### config.mk
export PLATFORM = ihp-sg13g2
export DESIGN_NAME = mem_stage_pipe_flat
export DESIGN_NICKNAME = d
export VERILOG_FILES = /design/src/rtl/mem_stage_pipe_if.sv /design/src/rtl/mem_stage_pipe.sv /design/src/flat_wrapper.sv
export SDC_FILE = /design/constraint.sdc
export NUM_CORES = 1
export LEC_CHECK = 0
export BUFFER_PORTS_ARGS = -buffer_cell sg13g2_buf_2
export CAP_MARGIN = 5
export CORE_MARGIN = 20
export CORE_UTILIZATION = 25
export CTS_CLUSTER_SIZE = 7
export DETAILED_ROUTE_END_ITERATION = 7
export SYNTH_ARGS = -nofsm -noshare
export SYNTH_HDL_FRONTEND = slang
export SYNTH_SLANG_ARGS = --single-unit
export TNS_END_PERCENT = 5
### constraint.sdc
create_clock -name clk -period 3.95 [get_ports clk]
set_clock_uncertainty 0.1 [all_clocks]
set_input_delay 0.1975 -clock clk [delete_from_list [all_inputs] [get_ports clk]]
set_output_delay 0.1975 -clock clk [all_outputs]
set_load 0.02 [all_outputs]
### src/rtl/mem_stage_pipe_if.sv
// Bundle of the memory-stage handshake, memory request and writeback signals.
// The master side is the environment (upstream, memory and downstream); the slave side is the stage.
interface mem_stage_pipe_if #(
  parameter int DATA_W = 32,
  parameter int ADDR_W = 20,
  parameter int RD_W   = 7,
  parameter int BANKS  = 2
);
  localparam int BANK_W = (BANKS > 1) ? $clog2(BANKS) : 1;

  logic              in_valid;
  logic              in_ready;
  logic [4:0]        opcode;
  logic [DATA_W-1:0] alu_result;
  logic [DATA_W-1:0] mem_addr_in;
  logic [DATA_W-1:0] store_data;
  logic [RD_W-1:0]   rd_alu;
  logic [RD_W-1:0]   rd_mem;
  logic [RD_W-1:0]   branch_in;
  logic              mem_req;
  logic              mem_we;
  logic [BANK_W-1:0] mem_bank;
  logic [ADDR_W-1:0] mem_addr;
  logic [DATA_W-1:0] mem_wdata;
  logic              mem_ack;
  logic [DATA_W-1:0] mem_rdata;
  logic              out_valid;
  logic              out_ready;
  logic [DATA_W-1:0] wb_result;
  logic [RD_W-1:0]   wb_rd;
  logic              wb_we;
  logic [RD_W-1:0]   branch_out;

  modport master (
    output in_valid, opcode, alu_result, mem_addr_in, store_data, rd_alu, rd_mem, branch_in,
    output mem_ack, mem_rdata, out_ready,
    input  in_ready, mem_req, mem_we, mem_bank, mem_addr, mem_wdata,
    input  out_valid, wb_result, wb_rd, wb_we, branch_out
  );

  modport slave (
    input  in_valid, opcode, alu_result, mem_addr_in, store_data, rd_alu, rd_mem, branch_in,
    input  mem_ack, mem_rdata, out_ready,
    output in_ready, mem_req, mem_we, mem_bank, mem_addr, mem_wdata,
    output out_valid, wb_result, wb_rd, wb_we, branch_out
  );
endinterface

### src/rtl/mem_stage_pipe.sv
// Memory stage: issues CP/GP accesses to a banked data memory and forms the writeback bundle.
// Optional MEM_STAGE_STATS_EN adds a saturating 16-bit stall_cnt output.
module mem_stage_pipe #(
  parameter int DATA_W = 32,
  parameter int ADDR_W = 20,
  parameter int RD_W   = 7,
  parameter int BANKS  = 2
) (
  input  logic clk,
  input  logic rst,
  mem_stage_pipe_if.slave bus
`ifdef MEM_STAGE_STATS_EN
  ,
  output logic [15:0] stall_cnt
`endif
);
  localparam int BANK_W = (BANKS > 1) ? $clog2(BANKS) : 1;

  localparam logic [4:0] OP_CP = 5'd6;
  localparam logic [4:0] OP_GP = 5'd10;
  localparam logic [4:0] OP_SLR = 5'd9;

  typedef enum logic [1:0] {IDLE = 2'd0, MEM = 2'd1, OUT = 2'd2} state_t;

  state_t            state;
  state_t            state_nxt;
  logic              is_mem_op;
  logic              is_wb_op;
  logic [BANK_W-1:0] bank_sel;
  logic              mem_we_r;
  logic [BANK_W-1:0] mem_bank_r;
  logic [ADDR_W-1:0] mem_addr_r;
  logic [DATA_W-1:0] mem_wdata_r;
  logic [DATA_W-1:0] wb_result_r;
  logic [RD_W-1:0]   wb_rd_r;
  logic              wb_we_r;
  logic [RD_W-1:0]   branch_r;

  // Opcode classification and bank extraction from the incoming address
  always_comb begin
    is_mem_op = (bus.opcode == OP_CP) || (bus.opcode == OP_GP);
    is_wb_op  = ((bus.opcode >= 5'd1) && (bus.opcode <= 5'd5)) || (bus.opcode == OP_SLR);
    if (BANKS > 1) begin
      bank_sel = bus.mem_addr_in[ADDR_W +: BANK_W];
    end else begin
      bank_sel = '0;
    end
  end

  // State register
  always_ff @(posedge clk or posedge rst) begin
    if (rst) begin
      state <= IDLE;
    end else begin
      state <= state_nxt;
    end
  end

  // Next-state logic
  always_comb begin
    state_nxt = state;
    case (state)
      IDLE: begin
        if (bus.in_valid) begin
          state_nxt = is_mem_op ? MEM : OUT;
        end else begin
          state_nxt = IDLE;
        end
      end
      MEM: begin
        if (bus.mem_ack) begin
          state_nxt = OUT;
        end else begin
          state_nxt = MEM;
        end
      end
      OUT: begin
        if (bus.out_ready) begin
          state_nxt = IDLE;
        end else begin
          state_nxt = OUT;
        end
      end
      default: state_nxt = IDLE;
    endcase
  end

  // Request and writeback registers, loaded at accept and at memory completion
  always_ff @(posedge clk or posedge rst) begin
    if (rst) begin
      mem_we_r    <= 1'b0;
      mem_bank_r  <= '0;
      mem_addr_r  <= '0;
      mem_wdata_r <= '0;
      wb_result_r <= '0;
      wb_rd_r     <= '0;
      wb_we_r     <= 1'b0;
      branch_r    <= '0;
    end else begin
      case (state)
        IDLE: begin
          if (bus.in_valid) begin
            branch_r <= bus.branch_in;
            if (is_mem_op) begin
              mem_we_r   <= (bus.opcode == OP_GP);
              mem_addr_r <= bus.mem_addr_in[ADDR_W-1:0];
              mem_bank_r <= bank_sel;
              if (bus.opcode == OP_GP) begin
                mem_wdata_r <= bus.store_data;
              end
              wb_rd_r <= bus.rd_mem;
              wb_we_r <= 1'b0;
            end else begin
              wb_result_r <= bus.alu_result;
              wb_rd_r     <= bus.rd_alu;
              wb_we_r     <= is_wb_op;
            end
          end
        end
        MEM: begin
          // A store writes back its own data but never the register file
          if (bus.mem_ack) begin
            wb_result_r <= mem_we_r ? mem_wdata_r : bus.mem_rdata;
            wb_we_r     <= ~mem_we_r;
          end
        end
        OUT: ;
        default: ;
      endcase
    end
  end

  // Output decode from state and held registers
  always_comb begin
    bus.in_ready   = (state == IDLE);
    bus.mem_req    = (state == MEM);
    bus.mem_we     = (state == MEM) && mem_we_r;
    bus.mem_bank   = mem_bank_r;
    bus.mem_addr   = mem_addr_r;
    bus.mem_wdata  = mem_wdata_r;
    bus.out_valid  = (state == OUT);
    bus.wb_result  = wb_result_r;
    bus.wb_rd      = wb_rd_r;
    bus.wb_we      = wb_we_r;
    bus.branch_out = (state == OUT) ? branch_r : '0;
  end

`ifdef MEM_STAGE_STATS_EN
  logic [15:0] stall_r;

  // Saturating count of cycles waiting on memory or on the downstream stage
  always_ff @(posedge clk or posedge rst) begin
    if (rst) begin
      stall_r <= 16'd0;
    end else if (((state == MEM) || ((state == OUT) && !bus.out_ready)) && (stall_r != 16'hFFFF)) begin
      stall_r <= stall_r + 16'd1;
    end else begin
      stall_r <= stall_r;
    end
  end

  assign stall_cnt = stall_r;
`endif
endmodule

### src/flat_wrapper.sv
// flat-port wrapper written by rule: the top's interface ports become plain ports
module mem_stage_pipe_flat 
#(
  parameter int DATA_W = 32,
  parameter int ADDR_W = 20,
  parameter int RD_W   = 7,
  parameter int BANKS  = 2
)
  (clk, rst, bus_in_valid, bus_opcode, bus_alu_result, bus_mem_addr_in, bus_store_data, bus_rd_alu, bus_rd_mem, bus_branch_in, bus_mem_ack, bus_mem_rdata, bus_out_ready, bus_in_ready, bus_mem_req, bus_mem_we, bus_mem_bank, bus_mem_addr, bus_mem_wdata, bus_out_valid, bus_wb_result, bus_wb_rd, bus_wb_we, bus_branch_out);
  mem_stage_pipe_if #(.DATA_W(DATA_W), .ADDR_W(ADDR_W), .RD_W(RD_W), .BANKS(BANKS)) bus_i ();
  input  logic clk;
  input  logic rst;
  input wire logic [$bits(bus_i.in_valid)-1:0] bus_in_valid;
  input wire logic [$bits(bus_i.opcode)-1:0] bus_opcode;
  input wire logic [$bits(bus_i.alu_result)-1:0] bus_alu_result;
  input wire logic [$bits(bus_i.mem_addr_in)-1:0] bus_mem_addr_in;
  input wire logic [$bits(bus_i.store_data)-1:0] bus_store_data;
  input wire logic [$bits(bus_i.rd_alu)-1:0] bus_rd_alu;
  input wire logic [$bits(bus_i.rd_mem)-1:0] bus_rd_mem;
  input wire logic [$bits(bus_i.branch_in)-1:0] bus_branch_in;
  input wire logic [$bits(bus_i.mem_ack)-1:0] bus_mem_ack;
  input wire logic [$bits(bus_i.mem_rdata)-1:0] bus_mem_rdata;
  input wire logic [$bits(bus_i.out_ready)-1:0] bus_out_ready;
  output wire logic [$bits(bus_i.in_ready)-1:0] bus_in_ready;
  output wire logic [$bits(bus_i.mem_req)-1:0] bus_mem_req;
  output wire logic [$bits(bus_i.mem_we)-1:0] bus_mem_we;
  output wire logic [$bits(bus_i.mem_bank)-1:0] bus_mem_bank;
  output wire logic [$bits(bus_i.mem_addr)-1:0] bus_mem_addr;
  output wire logic [$bits(bus_i.mem_wdata)-1:0] bus_mem_wdata;
  output wire logic [$bits(bus_i.out_valid)-1:0] bus_out_valid;
  output wire logic [$bits(bus_i.wb_result)-1:0] bus_wb_result;
  output wire logic [$bits(bus_i.wb_rd)-1:0] bus_wb_rd;
  output wire logic [$bits(bus_i.wb_we)-1:0] bus_wb_we;
  output wire logic [$bits(bus_i.branch_out)-1:0] bus_branch_out;
  assign bus_i.in_valid = bus_in_valid;
  assign bus_i.opcode = bus_opcode;
  assign bus_i.alu_result = bus_alu_result;
  assign bus_i.mem_addr_in = bus_mem_addr_in;
  assign bus_i.store_data = bus_store_data;
  assign bus_i.rd_alu = bus_rd_alu;
  assign bus_i.rd_mem = bus_rd_mem;
  assign bus_i.branch_in = bus_branch_in;
  assign bus_i.mem_ack = bus_mem_ack;
  assign bus_i.mem_rdata = bus_mem_rdata;
  assign bus_i.out_ready = bus_out_ready;
  assign bus_in_ready = bus_i.in_ready;
  assign bus_mem_req = bus_i.mem_req;
  assign bus_mem_we = bus_i.mem_we;
  assign bus_mem_bank = bus_i.mem_bank;
  assign bus_mem_addr = bus_i.mem_addr;
  assign bus_mem_wdata = bus_i.mem_wdata;
  assign bus_out_valid = bus_i.out_valid;
  assign bus_wb_result = bus_i.wb_result;
  assign bus_wb_rd = bus_i.wb_rd;
  assign bus_wb_we = bus_i.wb_we;
  assign bus_branch_out = bus_i.branch_out;
  mem_stage_pipe #(.DATA_W(DATA_W), .ADDR_W(ADDR_W), .RD_W(RD_W), .BANKS(BANKS)) u_core (.clk(clk), .rst(rst), .bus(bus_i));
endmodule
==> impl_metrics.toml <==
[synth]
ys_seq_area_share_pct = 57.2
synthTopCellsByArea = "dfrbpq_1 (57%), mux2_1 (22%), a21oi_1 (7.0%), and2_1 (4.3%), nor2_1 (2.9%)"
synthTopCellsByCount = "mux2_1 (106), dfrbpq_1 (103), a21oi_1 (68), and2_1 (42), nor2_1 (35)"
synth_flop_cell = "dfrbpq_1"
synth_cell_types = 23
syn_area_per_cell_sq_um = 21.5
post-synth-top-area-fraction_pct = 57.2
netlist_instances = 411
synth_area_sq_um = 8830
yosysTopAreaCell = "dfrbpq_1"
synth_nets = 570
synth.ff_latch_count = 103
ys_warn_count = 1
yosysMostFrequentCell = "mux2_1"

[sta]
maxSlewHeadroom_pct = 79.4
drv_fanout = 1
setup_tns_ns = 0
hold_viol = 0
report.final.slew_viol_count = 0
hold_slack_ns = 0.0222
rsz0062_at_grt = "false"
clock.fmax_ghz = 0.518
final.period_utilization_pct = 48.9
setup_viol = 0
period_minus_slack_ns = 1.93
worst_pin_slew_ns = 0.515
layout_setup_ws_ns = 2.02

[power_and_ir_drop]
p_leak_nw = 1470
powerDensity_nw_per_um2 = 276
p_total_w = 0.00357
ir_worst_vdd_mv = 2.91

[critical_path]
reg2reg_from = "u_core.state[0]"
worstSetupPathType = "input port to flip-flop"
worstPathRequired_ns = 4.03
reg2reg_slack_ns = 2.18
crit_arrival_ns = 2.01
rr_worst_depth = 6
endpoint_kind = "flip-flop"
cp_max_fo = 8
cp-start-kind = "input port"
reg2reg_to = "u_core.bus.mem_wdata[6]"

[placed_design]
place_ws_ns = 1.68
routabilityCongestion = 0.583
port-buffer-count = 251
dp_hpwl_microns = 20000

[global_routing]
grt_most_used_layer = "Metal2"
grt_use_total_pct = 6.35
grt_util_metal2_pct = 16.2
metal3_usage_pct = 9.92
grt_max_degree = 17
grt_pass1_vias = 4591
grt_pass1_wl_microns = 35900
antenna_found_initial = 0
grt_overflow_total = 0
grt_use_metal4_pct = 0

[clocking]
clk_latency_ns = 0.30
cts_root_buf = "buf_8"
cts.sinks = 103
clkSlewWorstSetupHoldPaths_ns = 0.03
post_cts_resized = 0
clk_path_buf_depth = 2
cts.htree.levels = 4
numCtsBuffers = 17
cts_tree = "built"

[worst_hold_path]
worstHoldPathCells = 3
hp-class = "input port to flip-flop"
worstHoldStart = "bus_mem_ack"
hold_path_end = "u_core.state[0]"

[floorplanning]
io_pins = 263
die_y_microns = 228
core_area_sq_um = 34800
die_area_sq_um = 51900
die_x_microns = 228
tap_cells = 0
start_util_pct = 25.4
fp-row-count = 49

[drt]
routed_wl_microns = 25000
vias = 4157
final_antenna_net_count = 0
routed-wl-metal3_microns = 10800
wl_metal4_microns = 482
drtIter0Drc = 274
avgViaCountPerCell = 5.40
wl_metal2_microns = 13700
drc = 0
wl_per_cell_microns = 32.5
drtPass1Iterations = 4

[flow_run]
maxCapViolations = 0

[finish]
fill_cells = 2159
area_growth_pct = 46.3
nNetsFinal = 922
fin_util_pct = 37.2
drive_gt1_share_pct = 35.3
n_antenna_cell = 0

[run_status]
status = "finished, violations left"
violations = "fanout limit"
-- logic make-up (layout without fill, tap and decap cells) --
logic type / count (synthesis) / count (layout) / share of synthesized area, %
buf+inv: 35 / 394 / 4.32
simple gates: 93 / 93 / 9.04
flops: 103 / 103 / 57.2
compound gates: 73 / 73 / 7.52
xor+xnor: 1 / 1 / 0.164
mux: 106 / 106 / 21.8
-- critical path: stages --
cell     delay [ns]
buf_2          0.08
xor2_1         0.13
nand3_1        0.45
a22oi_1        0.39
buf_1          0.26
buf_1          0.28
mux2_1         0.22
-- power by group --
group,internal [W],switching (W),total [W]
Sequential,0.00177,0.0000999,0.00187
Clock,0.000613,0.000313,0.000928
Combinational,0.000393,0.000382,0.000776
Total,0.00277,0.000795,0.00357
-- worst max-delay path by stage --
stage                        startpoint                  endpoint  slack, ns
after floorplan                     rst        u_core.branch_r[0]       1.67
after global placement    bus_opcode[2]  u_core.bus.wb_result[20]       1.70
after detailed placement  bus_opcode[2]  u_core.bus.wb_result[13]       1.68
after CTS                 bus_opcode[2]  u_core.bus.wb_result[20]       1.99
after global routing      bus_opcode[2]  u_core.bus.wb_result[14]       1.81
final                     bus_opcode[2]  u_core.bus.wb_result[13]       2.02
-- stage by stage --
stage / instance area, sq um / std cells
2_1_floorplan: 8830 / 411
3_3_place_gp: 11100 / 683
3_5_place_dp: 11100 / 683
4_1_cts: 12900 / 770
5_1_grt: 12900 / 770
6_report: 12900 / 770
-- per-layer routing --
metal / up-vias / share of wire, %
Metal1: 2216 / -
Metal2: 1881 / 55
Metal3: 60 / 43
Metal4: 0 / 1.9
Metal5: - / 0
-- placed cells by master, fill, tap and decap left out, types with 14 or more instances in the layout --
master and n:
inv_1 14, a21oi_1 68, and2_1 42, buf_16 16
mux2_1 106, dfrbpq_1 103, buf_2 251, buf_1 51
dlygate4sd3_1 61, nor2_1 35
-- state kept, by name, indices dropped and copies added, names as in the netlist --
signal                cells
u_core.bus.wb_we          1
u_core.bus.wb_rd          7
u_core.state              2
u_core.branch_r           7
u_core.bus.mem_addr      20
u_core.mem_we_r           1
u_core.bus.mem_wdata     32
u_core.bus.mem_bank       1
u_core.bus.wb_result     32
-- area by class of cell --
cell class / count / area, sq um / share of cell area (%)
clock buffer: 17 / 749 / 5.80
inverter: 5 / 27.2 / 0.211
timing repair buffer: 363 / 3640 / 28.2
multi-input combinational: 273 / 3400 / 26.3
sequential: 103 / 5050 / 39.1
clock inverter: 9 / 49.0 / 0.379
-- what timing repair did --
action / 4_1_cts / 5_1_grt
setup buffers: 0 / 0
hold buffers: 61 / 0
setup endpoints to repair: 0 / 0
hold endpoints to repair: 61 / 0
Note: power is estimated with default switching activity, not from simulation.
